==> config.mk <==
export PLATFORM = asap7
export DESIGN_NAME = blockram_reader
export DESIGN_NICKNAME = d
export VERILOG_FILES = /design/src/rtl/blockram_reader.sv
export SDC_FILE = /design/constraint.sdc
export NUM_CORES = 1
export LEC_CHECK = 0
export ABC_AREA = 1
export BUFFER_PORTS_ARGS = -buffer_cell BUFx3_ASAP7_75t_R
export CORE_UTILIZATION = 45
export CORNER = BC
export CTS_CLUSTER_SIZE = 28
export DETAILED_ROUTE_END_ITERATION = 10
export MAX_ROUTING_LAYER = M5
export PLACE_DENSITY = 0.65
export SETUP_SLACK_MARGIN = 2.0
export SLEW_MARGIN = 20
export SYNTH_ARGS = -nofsm -noshare
export SYNTH_HDL_FRONTEND = slang
export SYNTH_SLANG_ARGS = --single-unit
==> constraint.sdc <==
# times in ps, capacitances in fF
create_clock -name Clk -period 290 [get_ports Clk]
set_input_delay 29 -clock Clk [delete_from_list [all_inputs] [get_ports Clk]]
set_output_delay 29 -clock Clk [all_outputs]
set_load 1 [all_outputs]
==> src/rtl/blockram_reader.sv <==
// blockram_reader: streams a contiguous BlockRam address range through a skid FIFO
// onto a valid/ready port. Define XPORT_BRREADER_LOOP_EN to repeat the range until Abort/Reset.
module blockram_reader #(
    parameter int unsigned LAT   = 2,
    parameter int unsigned DEPTH = 4
) (
    input  logic        Clk,
    input  logic        Reset,
    input  logic        Start,
    input  logic [7:0]  StartAddr,
    input  logic [7:0]  EndAddr,
    input  logic        Abort,
    output logic        Busy,
    output logic        Done,
    output logic [7:0]  RamAddr,
    output logic        RamEn,
    output logic        RamRd,
    output logic        RamWr,
    input  logic [15:0] RamData,
    output logic [15:0] OutData,
    output logic        OutValid,
    input  logic        OutReady
);
    localparam int unsigned PtrW = (DEPTH > 1) ? $clog2(DEPTH) : 1;
    localparam int unsigned CntW = $clog2(DEPTH + 1);
    localparam int unsigned InfW = $clog2(LAT + 1);

    typedef enum logic [1:0] {StIdle, StFetch, StDrain} stateT;

    stateT stateQ, stateD;
    logic [7:0] issueAddrQ, issueAddrD;
    logic [8:0] remainingQ, remainingD;
    logic [7:0] ramAddrQ;
    logic       doneQ, doneD;

`ifdef XPORT_BRREADER_LOOP_EN
    logic [7:0] startAddrQ;
    logic [8:0] rangeLenQ;
`endif

    // Return pipeline: one valid/last bit per read in flight.
    logic [LAT-1:0] vldQ;
    logic [LAT-1:0] lastQ;

    logic [DEPTH-1:0][15:0] dataMemQ;
    logic [DEPTH-1:0]       lastMemQ;
    logic [PtrW-1:0]        wrPtrQ, rdPtrQ;
    logic [CntW-1:0]        cntQ;

    logic [InfW-1:0] inflight;
    logic            credit;
    logic            issue;
    logic            issueLast;
    logic            push;
    logic            pop;
    logic            headLast;
    logic [8:0]      rangeLen;

    function automatic logic [PtrW-1:0] ptrInc(input logic [PtrW-1:0] p);
        return (p == PtrW'(DEPTH - 1)) ? '0 : p + 1'b1;
    endfunction

    always_comb begin
        inflight = '0;
        for (int i = 0; i < int'(LAT); i++) begin
            inflight = inflight + InfW'(vldQ[i]);
        end
    end

    assign rangeLen  = {1'b0, 8'(EndAddr - StartAddr)} + 9'd1;
    assign credit    = (32'(cntQ) + 32'(inflight)) < DEPTH;
    assign issue     = (stateQ == StFetch) && (remainingQ != 9'd0) && credit && !Abort;
    assign issueLast = (remainingQ == 9'd1);
    assign push      = vldQ[LAT-1];
    assign OutValid  = (cntQ != '0);
    assign pop       = OutValid && OutReady;
    assign headLast  = lastMemQ[rdPtrQ];
    assign OutData   = dataMemQ[rdPtrQ];

    assign Busy    = (stateQ != StIdle);
    assign Done    = doneQ;
    assign RamEn   = issue;
    assign RamRd   = issue;
    assign RamWr   = 1'b0;
    assign RamAddr = ramAddrQ;

    always_comb begin
        stateD     = stateQ;
        issueAddrD = issueAddrQ;
        remainingD = remainingQ;
        doneD      = !Abort && pop && headLast;
        if (Abort) begin
            stateD = StIdle;
        end else begin
            case (stateQ)
                StIdle: begin
                    if (Start) begin
                        stateD     = StFetch;
                        issueAddrD = StartAddr;
                        remainingD = rangeLen;
                    end
                end
                StFetch: begin
                    if (issue) begin
                        issueAddrD = issueAddrQ + 8'd1;
                        remainingD = remainingQ - 9'd1;
                        if (issueLast) begin
`ifdef XPORT_BRREADER_LOOP_EN
                            issueAddrD = startAddrQ;
                            remainingD = rangeLenQ;
`else
                            stateD = StDrain;
`endif
                        end
                    end
                end
                StDrain: begin
                    // The flagged last word leaving the FIFO ends the pass.
                    if (pop && headLast) begin
                        stateD = StIdle;
                    end
                end
                default: stateD = StIdle;
            endcase
        end
    end

    always_ff @(posedge Clk or posedge Reset) begin
        if (Reset) begin
            stateQ     <= StIdle;
            issueAddrQ <= '0;
            remainingQ <= '0;
            ramAddrQ   <= '0;
            doneQ      <= 1'b0;
        end else begin
            stateQ     <= stateD;
            issueAddrQ <= issueAddrD;
            remainingQ <= remainingD;
            doneQ      <= doneD;
            // BlockRam registers En but samples Addr a cycle later.
            if (issue) begin
                ramAddrQ <= issueAddrQ;
            end
        end
    end

`ifdef XPORT_BRREADER_LOOP_EN
    always_ff @(posedge Clk or posedge Reset) begin
        if (Reset) begin
            startAddrQ <= '0;
            rangeLenQ  <= '0;
        end else if ((stateQ == StIdle) && Start && !Abort) begin
            startAddrQ <= StartAddr;
            rangeLenQ  <= rangeLen;
        end
    end
`endif

    always_ff @(posedge Clk or posedge Reset) begin
        if (Reset) begin
            vldQ  <= '0;
            lastQ <= '0;
        end else if (Abort) begin
            vldQ  <= '0;
            lastQ <= '0;
        end else begin
            vldQ  <= (vldQ << 1) | LAT'(issue);
            lastQ <= (lastQ << 1) | LAT'(issue && issueLast);
        end
    end

    always_ff @(posedge Clk or posedge Reset) begin
        if (Reset) begin
            dataMemQ <= '0;
            lastMemQ <= '0;
            wrPtrQ   <= '0;
            rdPtrQ   <= '0;
            cntQ     <= '0;
        end else if (Abort) begin
            wrPtrQ <= '0;
            rdPtrQ <= '0;
            cntQ   <= '0;
        end else begin
            if (push) begin
                dataMemQ[wrPtrQ] <= RamData;
                lastMemQ[wrPtrQ] <= lastQ[LAT-1];
                wrPtrQ           <= ptrInc(wrPtrQ);
            end
            if (pop) begin
                rdPtrQ <= ptrInc(rdPtrQ);
            end
            case ({push, pop})
                2'b10:   cntQ <= cntQ + 1'b1;
                2'b01:   cntQ <= cntQ - 1'b1;
                default: cntQ <= cntQ;
            endcase
        end
    end
endmodule

==> asap7_excerpts/config.mk <==
# From asap7/config.mk (excerpt)
# A value set with ?= is a default, which the design's own settings replace.
export DONT_USE_CELLS          = *x1p*_ASAP7* *xp*_ASAP7*
export DONT_USE_CELLS          += SDF* ICG*
export MIN_ROUTING_LAYER       ?= M2
export MIN_CLK_ROUTING_LAYER   ?= M4
export MAX_ROUTING_LAYER       ?= M7
==> asap7_excerpts/tech.lef <==
# From asap7/lef/asap7_tech_1x_201209.lef (excerpt)
LAYER M1
  TYPE ROUTING ;
  DIRECTION VERTICAL ;
  PITCH 0.036 ;
  WIDTH 0.018 ;
END M1
LAYER M2
  TYPE ROUTING ;
  DIRECTION HORIZONTAL ;
  WIDTH 0.018 ;
  PITCH 0.045 0.036 ;
END M2
LAYER M3
  TYPE ROUTING ;
  DIRECTION VERTICAL ;
  PITCH 0.036 ;
  WIDTH 0.018 ;
END M3
LAYER M4
  TYPE ROUTING ;
  DIRECTION HORIZONTAL ;
  PITCH 0.048 ;
  WIDTH 0.024 ;
END M4
LAYER M5
  TYPE ROUTING ;
  DIRECTION VERTICAL ;
  PITCH 0.048 ;
  WIDTH 0.024 ;
END M5
LAYER M6
  TYPE ROUTING ;
  DIRECTION HORIZONTAL ;
  PITCH 0.064 ;
  WIDTH 0.032 ;
END M6
LAYER M7
  TYPE ROUTING ;
  DIRECTION VERTICAL ;
  PITCH 0.064 ;
  WIDTH 0.032 ;
  TYPE ROUTING ;
  DIRECTION VERTICAL ;
END M7
# From asap7/lef/asap7sc7p5t_28_R_1x_220121a.lef (excerpt)
SITE asap7sc7p5t
  CLASS CORE ;
  SIZE 0.054 BY 0.270 ;
END asap7sc7p5t
==> asap7_excerpts/setRC.tcl <==
# From asap7/setRC.tcl (excerpt)
# kohm/um and fF/um, for estimates until the routed wires are extracted.
set_layer_rc -layer M2 -resistance 4.62311E-02 -capacitance 1.84542E-01
set_layer_rc -layer M3 -resistance 3.63251E-02 -capacitance 1.53955E-01
set_layer_rc -layer M4 -resistance 2.03083E-02 -capacitance 1.89434E-01
set_layer_rc -layer M5 -resistance 1.93005E-02 -capacitance 1.71593E-01
set_layer_rc -layer M6 -resistance 1.18619E-02 -capacitance 1.76146E-01
set_layer_rc -layer M7 -resistance 1.25311E-02 -capacitance 1.47030E-01
set_wire_rc -signal -resistance 3.23151E-02 -capacitance 1.73323E-01
set_wire_rc -clock -resistance 5.13971E-02 -capacitance 1.44549E-01
==> asap7_excerpts/cells.lib <==
/* An excerpt, not the whole library; the values are those that the flow read. It holds, for a
   selection of cell families, the type with the most total area after synthesis of run 1. Some
   cells of the worst setup path after synthesis of run 1 are included. Delay tables are given for
   some arcs of that path. Where several tables fit an arc's edges, the slowest sets its delay;
   tables that set no delay on this path are left out. Further tables are examples, with their first
   few index points only. Units and nominal conditions, the same in each file, are given once.
   Everything else is left out. */
/* asap7/lib/NLDM/asap7sc7p5t_AO_RVT_FF_nldm_211120.lib.gz */
library (asap7sc7p5t_AO_RVT_FF_nldm_211120) {
  delay_model : table_lookup;
  capacitive_load_unit (1,ff);
  leakage_power_unit : "1pW";
  time_unit : "1ps";
  voltage_unit : "1V";
  nom_temperature : 0;
  nom_voltage : 0.77;
  operating_conditions (PVT_0P77V_0C) {
    process : 1;
    temperature : 0;
    voltage : 0.77;
  }
  power_lut_template (power_template_7x7_x1) {
    variable_1 : input_transition_time;
    variable_2 : total_output_net_capacitance;
  }
  cell (AO21x1_ASAP7_75t_R) {
    area : 0.08748;
    leakage_power () {
      value : 82.0151;
    }
    pin (Y) {
      direction : output;
      function : "(A1 * A2) + (B)";
      internal_power () {
        related_pin : "B";
        when : "(!A1 * !A2)";
        rise_power (power_template_7x7_x1) {
          index_1 ("5, 10, 20");
          index_2 ("0.72, 1.44");
          values ( \
            "0.124563, 0.130423", \
            "0.118582, 0.123404", \
            "0.11508, 0.119451" \
          );
        }
      }
    }
    pin (A1) {
      direction : input;
      capacitance : 0.620008;
    }
    pin (A2) {
      direction : input;
      capacitance : 0.634173;
    }
    pin (B) {
      direction : input;
      capacitance : 0.634463;
    }
  }
}
/* asap7/lib/NLDM/asap7sc7p5t_OA_RVT_FF_nldm_211120.lib.gz */
library (asap7sc7p5t_OA_RVT_FF_nldm_211120) {
  lu_table_template (delay_template_7x7_x1) {
    variable_1 : input_net_transition;
    variable_2 : total_output_net_capacitance;
  }
  cell (OAI21x1_ASAP7_75t_R) {
    area : 0.11664;
    pin (Y) {
      direction : output;
      function : "(!A1 * !A2) + (!B)";
      timing () {
        related_pin : "B";
        timing_sense : negative_unate;
        timing_type : combinational;
        when : "(!A1 * A2)";
        cell_rise (delay_template_7x7_x1) {
          index_1 ("5, 10, 20, 40, 80, 160, 320");
          index_2 ("0.72, 1.44, 2.88, 5.76, 11.52, 23.04, 46.08");
          values ( \
            "4.5153, 5.54415, 7.57303, 11.4357, 19.1459, 34.3898, 64.7947", \
            "5.77036, 7.0775, 9.24196, 13.1404, 20.8487, 36.113, 66.6582", \
            "7.50921, 9.28714, 12.1151, 16.6274, 24.3531, 39.5391, 69.91", \
            "9.86958, 12.2873, 16.1448, 22.1334, 31.2917, 46.626, 77.0045", \
            "13.2078, 16.3835, 21.5228, 29.6533, 41.9807, 60.5372, 91.1939", \
            "17.9193, 22.0923, 29.0096, 39.9201, 56.6237, 81.5074, 118.539", \
            "24.5461, 30.0234, 39.1347, 53.7712, 76.0547, 110.118, 159.793" \
          );
        }
      }
    }
    pin (A1) {
      direction : input;
      capacitance : 1.23921;
    }
    pin (A2) {
      direction : input;
      capacitance : 1.07892;
    }
    pin (B) {
      direction : input;
      capacitance : 1.37889;
    }
  }
}
/* asap7/lib/NLDM/asap7sc7p5t_SIMPLE_RVT_FF_nldm_211120.lib.gz */
library (asap7sc7p5t_SIMPLE_RVT_FF_nldm_250407) {
  lu_table_template (delay_template_7x7) {
    variable_1 : input_net_transition;
    variable_2 : total_output_net_capacitance;
  }
  cell (NAND2x1_ASAP7_75t_R) {
    area : 0.08748;
    cell_leakage_power : 73.0228;
    leakage_power () {
      value : 73.0228;
    }
    pin (Y) {
      direction : output;
      function : "(!A) + (!B)";
      timing () {
        related_pin : "A";
        timing_sense : negative_unate;
        timing_type : combinational;
        cell_rise (delay_template_7x7) {
          index_1 ("5, 10, 20, 40, 80, 160, 320");
          index_2 ("0.72, 1.44, 2.88, 5.76, 11.52, 23.04, 46.08");
          values ( \
            "7.75494, 9.7572, 13.6493, 21.2951, 36.4812, 66.7706, 127.311", \
            "9.39398, 11.4082, 15.3268, 23.0008, 38.2052, 68.507, 129.047", \
            "12.2943, 14.6909, 18.764, 26.4519, 41.6977, 72.0438, 132.584", \
            "16.4925, 19.5726, 24.8797, 33.49, 48.736, 79.0879, 139.679", \
            "22.6271, 26.6672, 33.6571, 44.9163, 62.784, 93.2773, 153.858", \
            "31.9254, 37.2873, 46.4897, 61.2265, 84.8613, 121.191, 182.38", \
            "47.13, 54.009, 65.6682, 85.2453, 116.418, 164.373, 238.201" \
          );
        }
      }
    }
    pin (A) {
      direction : input;
      capacitance : 1.07898;
    }
    pin (B) {
      direction : input;
      capacitance : 1.08055;
    }
  }
  cell (NOR2x1_ASAP7_75t_R) {
    area : 0.08748;
    cell_leakage_power : 45.8729;
    leakage_power () {
      value : 45.8729;
    }
    pin (Y) {
      direction : output;
      function : "(!A * !B)";
      timing () {
        related_pin : "B";
        timing_sense : negative_unate;
        timing_type : combinational;
        cell_fall (delay_template_7x7) {
          index_1 ("5, 10, 20, 40, 80, 160, 320");
          index_2 ("0.72, 1.44, 2.88, 5.76, 11.52, 23.04, 46.08");
          values ( \
            "5.76459, 7.58798, 11.061, 17.8188, 31.1867, 57.8425, 111.108", \
            "7.09374, 9.07232, 12.5792, 19.3799, 32.7821, 59.4597, 112.744", \
            "8.81029, 11.4265, 15.6103, 22.5113, 35.9617, 62.696, 115.993", \
            "11.1162, 14.5169, 20.0074, 28.5541, 42.3803, 69.1332, 122.453", \
            "14.1667, 18.6409, 25.8586, 37.1815, 54.4579, 82.1005, 135.469", \
            "18.2503, 24.149, 33.5791, 48.4299, 71.3225, 106.142, 161.47", \
            "23.5388, 31.4111, 43.8414, 63.4648, 93.5587, 139.744, 209.659" \
          );
        }
      }
    }
    pin (A) {
      direction : input;
      capacitance : 1.08944;
    }
    pin (B) {
      direction : input;
      capacitance : 1.10419;
    }
  }
}
/* asap7/lib/NLDM/asap7sc7p5t_SEQ_RVT_FF_nldm_220123.lib */
library (asap7sc7p5t_SEQ_RVT_FF_nldm_220123) {
  power_lut_template (passive_power_template_7x1) {
    variable_1 : input_transition_time;
  }
  cell (DFFASRHQNx1_ASAP7_75t_R) {
    area : 0.37908;
    leakage_power () {
      value : 190.671;
    }
    pin (QN) {
      direction : output;
      function : "IQN";
    }
    pin (CLK) {
      direction : input;
      capacitance : 0.503152;
      internal_power () {
        when : "(!D * !RESETN * !SETN * !QN)";
        rise_power (passive_power_template_7x1) {
          index_1 ("5, 10");
          values ( \
            "0.3345, 0.32966" \
          );
        }
      }
    }
    pin (D) {
      direction : input;
      capacitance : 0.623429;
    }
    pin (RESETN) {
      direction : input;
      capacitance : 0.802909;
    }
    pin (SETN) {
      direction : input;
      capacitance : 1.16446;
    }
    ff (IQN,IQNN) {
      clear : "!SETN";
      clocked_on : "CLK";
      next_state : "!D";
      preset : "!RESETN";
    }
  }
}
Cells and area after synthesis of run 1, for the excerpt's cell types
Instances and area: DFFASRHQNx1 (number 107, area 40.562 um2); AO21x1 (number 134, area 11.722 um2); NAND2x1 (number 88, area 7.698 um2); NOR2x1 (number 71, area 6.211 um2); OAI21x1 (number 13, area 1.516 um2); other types (34) (number 256, area 23.780 um2); all cells (number 669, area 91.490 um2).

Slew, load and delay along the worst setup path after synthesis of run 1
Ideal clock, no wire load.

Kind: in2reg. Input arrival: 29.0 ps.

Arc by arc: INVx1 (timing arc A -> Y, edges rise -> fall, input slew 0.0 ps, output load 2.18 fF, arc delay 6.5 ps, output arrival 35.5 ps); NAND2x1 (timing arc B -> Y, edges fall -> rise, input slew 11.3 ps, output load 1.76 fF, arc delay 11.2 ps, output arrival 46.7 ps); INVx1 (timing arc A -> Y, edges rise -> fall, input slew 14.9 ps, output load 1.65 fF, arc delay 9.6 ps, output arrival 56.3 ps); FAx1 (timing arc CI -> SN, edges fall -> fall, input slew 11.8 ps, output load 0.68 fF, arc delay 27.7 ps, output arrival 84.0 ps); INVx1 (timing arc A -> Y, edges fall -> rise, input slew 19.6 ps, output load 2.13 fF, arc delay 13.6 ps, output arrival 97.6 ps); NOR2x1 (timing arc A -> Y, edges rise -> fall, input slew 17.4 ps, output load 3.22 fF, arc delay 16.9 ps, output arrival 114.5 ps); NAND2x1 (timing arc A -> Y, edges fall -> rise, input slew 21.7 ps, output load 2.54 fF, arc delay 18.3 ps, output arrival 132.7 ps); INVx1 (timing arc A -> Y, edges rise -> fall, input slew 22.7 ps, output load 1.38 fF, arc delay 10.3 ps, output arrival 143.1 ps); OAI21x1 (timing arc B -> Y, edges fall -> rise, input slew 12.4 ps, output load 1.72 fF, arc delay 8.1 ps, output arrival 151.1 ps); NOR2x1 (timing arc B -> Y, edges rise -> fall, input slew 17.1 ps, output load 1.08 fF, arc delay 9.5 ps, output arrival 160.6 ps); NAND2x1 (timing arc B -> Y, edges fall -> rise, input slew 10.4 ps, output load 3.40 fF, arc delay 15.4 ps, output arrival 176.1 ps); NAND2x1 (timing arc B -> Y, edges rise -> fall, input slew 25.3 ps, output load 0.63 fF, arc delay 7.6 ps, output arrival 183.7 ps); AO21x1 (timing arc B -> Y, edges fall -> fall, input slew 9.9 ps, output load 1.24 fF, arc delay 17.6 ps, output arrival 201.3 ps); AOI21x1 (timing arc A1 -> Y, edges fall -> rise, input slew 9.8 ps, output load 0.62 fF, arc delay 7.7 ps, output arrival 209.0 ps).

Data arrival time: 209.0 ps. Data required time: 275.0 ps. Setup slack: 66.0 ps.

==> impl_metrics.yaml, run 1 <==
status:
  status: "finished clean"
floorplan:
  rows: 52
  start_util: 0.459
  fp.dieArea_um2: 264
  ios: 67
  fp.dieH_um: 16.3
  die_x_um: 16.3
  coreArea_um2: 199
worst_setup_path:
  timing.critical_path.mode_cell: "NOR2x2"
  max_stage_delay_ps: 58
  worst_ep_arrival_time_ps: 244
  r2r_slack_ps: 24
  crit_chain: "NAND2x2 -> NOR2x2 -> AND3x2 -> AO21x2 -> NOR2x2 -> BUFx3"
  start_kind: "flip-flop"
  critPathMaxFanout: 21
  path_class: "reg2out"
  required_ps: 261
  cp_slowest_cell: "DFFASRHQNx1"
  end_kind: "primary output"
logic_synthesis:
  netlist_area_um2: 91.5
  yosysTopAreaCellShare: 0.443
  synth.area.top_cells: "DFFASRHQNx1 44%, AO21x1 13%, NAND2x1 8.4%"
  synth_cell_type_count: 39
  yosysWarnings: 1
  syn_inst: 669
  synth_ff_type: "DFFASRHQNx1"
  synth-seq-cells: 107
  synth_area_leader_cell: "DFFASRHQNx1"
  avgSynthCellArea_um2: 0.137
  seq_area_frac_synth: 0.443
  async_flop_share: 1.00
power:
  p_leak_uw: 0.0567
  vdd_drop_max_mv: 5.48
  power.density_nw_per_um2: 19400
sta:
  timing.setup.tns_ps: 0
  relSlewSlack: 0.545
  layout_min_cycle_time_ps: 273
  hold_viol: 0
  period_share: 0.941
  setup_viol: 0
  worst_slew_pin_slew_ps: 146
  fmax_ghz: 3.67
  finalClockSkew_ps: 3.29
  rsz0062_at_grt: "false"
  drv_slew: 0
cells_and_area:
  most-common-layout-cells: "134 x AO21x1, 107 x DFFASRHQNx1, 107 x TIEHIx1"
  layout_commonest_cell: "AO21x1"
  postLayoutCoreUtil: 0.534
  antenna_cells: 0
  fin_cells: 953
  finalNetCount: 883
  drive_gt1_frac: 0.267
  synthToLayoutAreaGrowth_pct: 16.4
detailed_routing:
  postRouteAntennaNets: 0
  wire_per_inst_um: 1.78
  drt_first_iter_violations: 88
  totalWireLength_um: 1700
  dr.pass1.iters: 3
  drc_errors: 0
  via_count: 6253
  via_per_inst: 6.56
clock_network:
  cts_sinks: 107
  clockBufferDepth: 2
  cts_tree: "done"
  cts_resized: 0
  clock_latency_ps: 50
  path_clk_slew_ps: 23
  htree_levels: 3
  cts_made_buffers: 9
  root_buffer: "BUFx4"
global_route:
  grt_use_m2: 0.190
  grt_pass1_wl_um: 2880
  top_usage_layer: "M2"
  grt_util_m3: 0.173
  grt_pass1_vias: 6112
  gr-usage-all-layers: 0.107
  grtUsagem4: 0.0189
  grt_overflow: 0
  grt_max_degree: 41
min_path:
  hp-class: "in2async"
flow_run:
  cap_violations: 0
placed_design:
  place_congestion: 0.621
  portBuffers: 65
  detailed_place_hpwl_um: 1190
  placedCellCount: 918
critical path: cells and delay by family (launching register included):
family	cells	cell delay, ps
AOI/OAI and AO/OA	1	23
buffers and inverters	1	23
DFF	1	58
and+or+nand+nor	4	82
metrics by stage:
stage          power [uW]  area, um^2  worst slack [ps]  hold slack, ps
2_1_floorplan        1540        96.1              63.8            31.9
3_3_place_gp         1740         103              35.8            36.0
3_5_place_dp         1750         103              31.4            36.7
4_1_cts              2070         106              18.1            1.15
5_1_grt              2140         106              4.52          0.0533
6_report             2060         106              17.2           0.893
flip-flops by register name (all words and copies together), names as in the netlist:
signal / count
Done: 1
RamAddr: 8
cntQ: 3
dataMemQ: 64
issueAddrQ: 8
lastMemQ: 4
lastQ: 2
rdPtrQ: 2
remainingQ: 9
stateQ: 2
vldQ: 2
wrPtrQ: 2
final cells by class:
| type | count | area [um^2] |
|---|---|---|
| Timing Repair Buffer | 96 | 8.41 |
| Fill cell | 1067 | 92.9 |
| Multi-Input combinational cell | 461 | 45.1 |
| Sequential cell | 107 | 40.6 |
| Inverter | 61 | 2.81 |
| Clock buffer | 12 | 1.44 |
| Tap cell | 104 | 3.03 |
| Clock inverter | 4 | 0.394 |
| Tie cell | 108 | 4.72 |
synth_stat cells (3+ instances only):
cell and count:
AOI21x1 11, AO21x2 10, XNOR2x2 7, INVx2 9, DFFASRHQNx1 107, AND2x2 18
MAJx2 3, OR4x1 4, NOR2x2 3, XOR2x2 14, NOR2x1 71, OA21x2 39
BUFx2 34, AO21x1 134, INVx1 52, NAND2x2 4, NAND2x1 88, AND3x1 22
OAI21x1 13
cells by family (layout without fill, tap and decap cells):
kind of cell,count (synthesis),after routing,share of synthesized area
compound gates,215,215,0.226
xor+xnor,22,22,0.0387
fa+ha+maj,5,5,0.00876
buf+inv,99,173,0.0631
flops,107,107,0.443
other cells,2,108,0.000956
simple gates,219,219,0.219
routing by layer:
layer / routed length [um] / share of wire / vias to the layer above
M1: - / - / 2409
M2: 672 / 0.40 / 3504
M3: 874 / 0.51 / 304
M4: 118 / 0.069 / 36
M5: 32 / 0.019 / 0
M6: 0 / 0 / 0
M7: 0 / 0 / -
worst paths after layout:
kind | from | endpoint | cells past startpoint
max | remainingQ[0] | RamEn | 6
min | Reset | dataMemQ[18] | 2
max reg2reg | remainingQ[0] | remainingQ[6] | 10
min reg2reg | lastQ[0] | lastQ[1] | 1
max in group asynchronous | Reset | RamAddr[3] | 3
min in group Clk | RamData[2] | dataMemQ[34] | 3
power by group:
| group | switching [uW] | leakage, uW | internal (uW) |
|---|---|---|---|
| logic | 441 | 0.0423 | 520 |
| registers | 105 | 0.0130 | 670 |
| clock network | 192 | 0.00145 | 132 |
timing repair:
action                                  CTS  global route
hold buffers                             17             2
endpoints found under the setup margin    0             0
hold endpoints to repair                 66             3
setup buffers                             0             0
No activity file was read; power rests on OpenSTA's default activity.
==> run 2: changes to the inputs <==
==> constraint.sdc (replaced) <==
# times in ps, capacitances in fF
create_clock -name Clk -period 350 [get_ports Clk]
set_input_delay 35 -clock Clk [delete_from_list [all_inputs] [get_ports Clk]]
set_output_delay 35 -clock Clk [all_outputs]
set_load 1 [all_outputs]
==> run 2 against run 1 <==
Net effect:
- power decreased by 18%
- die area unchanged
- critical path depth unchanged
- via count decreased by 0.98%
- global-route usage decreased by 0.13 points
- worst setup slack improved by 53 ps
- sequential cell count unchanged
- final area decreased by 0.82%
- critical path type unchanged
- critical endpoint is now OutData[4]
==> impl_metrics.yaml, run 2 (synthesis gave the netlist of run 1 again) <==
sta:
  layout_min_cycle_time_ps: 279
  period_share: 0.798
  drv_slew: 0
  rsz0062_at_grt: "false"
  timing.hold.ws_ps: 8.88
  hold_viol: 0
  fmax_ghz: 3.58
  worst_slew_pin_slew_ps: 157
  setup_viol: 0
  finalClockSkew_ps: 3.32
  relSlewSlack: 0.510
  timing.setup.tns_ps: 0
cells_and_area:
  most-common-layout-cells: "134 x AO21x1, 107 x DFFASRHQNx1, 107 x TIEHIx1"
  layout_commonest_cell: "AO21x1"
  finalNetCount: 878
  drive_gt1_frac: 0.262
  postLayoutCoreUtil: 0.529
  reg_top3: "dataMemQ x64, remainingQ x9"
  synthToLayoutAreaGrowth_pct: 15.4
  fill_cells: 1021
  largest_reg_flops: 64
  antenna_cells: 0
  top_register: "dataMemQ"
worst_setup_path:
  start_kind: "flip-flop"
  path_class: "reg2out"
  critPathMaxFanout: 21
  rr_worst_depth: 8
  r2r_slack_ps: 77
  required_ps: 315
  r2r-end: "issueAddrQ[7]"
  end_kind: "primary output"
  r2r-start: "stateQ[1]"
  worst_ep_arrival_time_ps: 244
min_path:
  hold_end: "dataMemQ[43]"
  hold_path_depth: 3
  hp-class: "in2reg"
  min_from: "RamData[11]"
power:
  vdd_drop_max_mv: 3.72
  p_leak_uw: 0.0557
  pwr-share-seq: 0.383
  power.density_nw_per_um2: 15900
  p_sw_frac: 0.362
  netSwitchingPower_uw: 609
  internal_power_uw: 1070
  clkPwrFrac: 0.148
  comb_power_share: 0.469
clock_network:
  cts_sinks: 107
  clock_latency_ps: 50
  cts_tree: "done"
  clockBufferDepth: 2
  path_clk_slew_ps: 23
  cts_made_buffers: 9
  root_buffer: "BUFx4"
  htree_levels: 3
  cts_resized: 0
floorplan:
  start_util: 0.459
  ios: 67
  die_x_um: 16.3
  coreArea_um2: 199
  fp.dieH_um: 16.3
  rows: 52
  fp.dieArea_um2: 264
flow_run:
  cap_violations: 0
detailed_routing:
  postRouteAntennaNets: 0
  totalWireLength_um: 1700
  drc_errors: 0
  drt_first_iter_violations: 155
  via_count: 6192
  via_per_inst: 6.54
  dr.pass1.iters: 2
  wire_per_inst_um: 1.79
global_route:
  grt_overflow: 0
  grt_pass1_wl_um: 2830
  grt_pass1_vias: 6089
  gr-usage-all-layers: 0.106
  grt_max_degree: 44
placed_design:
  place_congestion: 0.618
  portBuffers: 65
  detailed_place_hpwl_um: 1200
status:
  status: "finished clean"
-- run 2: worst max-delay path by stage --
stage	from	endpoint	slack, ps	cells past startpoint
6_report	rdPtrQ[0]	OutData[4]	71	6
4_1_cts	rdPtrQ[0]	OutData[9]	67	6
3_3_place_gp	stateQ[1]	issueAddrQ[7]	86	8
2_1_floorplan	Reset	Done	118	1
5_1_grt	rdPtrQ[0]	OutData[8]	60	6
3_5_place_dp	stateQ[1]	issueAddrQ[7]	82	8
-- run 2: stage by stage --
step | cell area [um^2] | total power (uW) | worst slack (ps) | cells
after floorplan | 96.1 | 1270 | 118 | 775
after global placement | 103 | 1440 | 85.5 | 915
after detailed placement | 103 | 1450 | 82.4 | 915
after CTS | 106 | 1690 | 67.0 | 947
after global routing | 106 | 1750 | 59.9 | 947
final | 106 | 1680 | 70.7 | 947
-- run 2: layer usage --
| metal | routed length, um | track usage |
|---|---|---|
| M7 | 0 | - |
| M6 | 0 | - |
| M5 | 40 | 0.0202 |
| M4 | 130 | 0.0159 |
| M3 | 888 | 0.174 |
| M2 | 639 | 0.183 |
-- run 2: repair_timing --
action / CTS / global route
setup buffers: 0 / 0
hold buffers: 17 / 0
endpoints found under the hold margin: 66 / 0
-- run 2: layout make-up --
type                    instances  area (um^2)  area share
inverters                      61         2.81      0.0267
multi-input cells             461         45.1       0.427
well taps                     104         3.03      0.0287
repair buffers                 91         7.77      0.0736
clock inverters                 5        0.452     0.00428
tie cells                     108         4.72      0.0447
flip-flops and latches        107         40.6       0.384
clock buffers                  10         1.15      0.0109
-- run 2: power groups by stage --
stage                     registers [uW]  clock network (uW)  logic (uW)
after floorplan                      649                   0         625
after global placement               655                   0         783
after detailed placement             657                   0         788
after CTS                            644                 253         795
after global routing                 651                 265         830
final                                645                 249         789
-- run 2: worst max-delay path, cell delays in order (launching register included) --
cell and delay [ps]:
DFFASRHQNx1 45, INVx1 49, BUFx3 39, AO21x1 20
AO21x1 17, NAND2x1 9, BUFx3 13
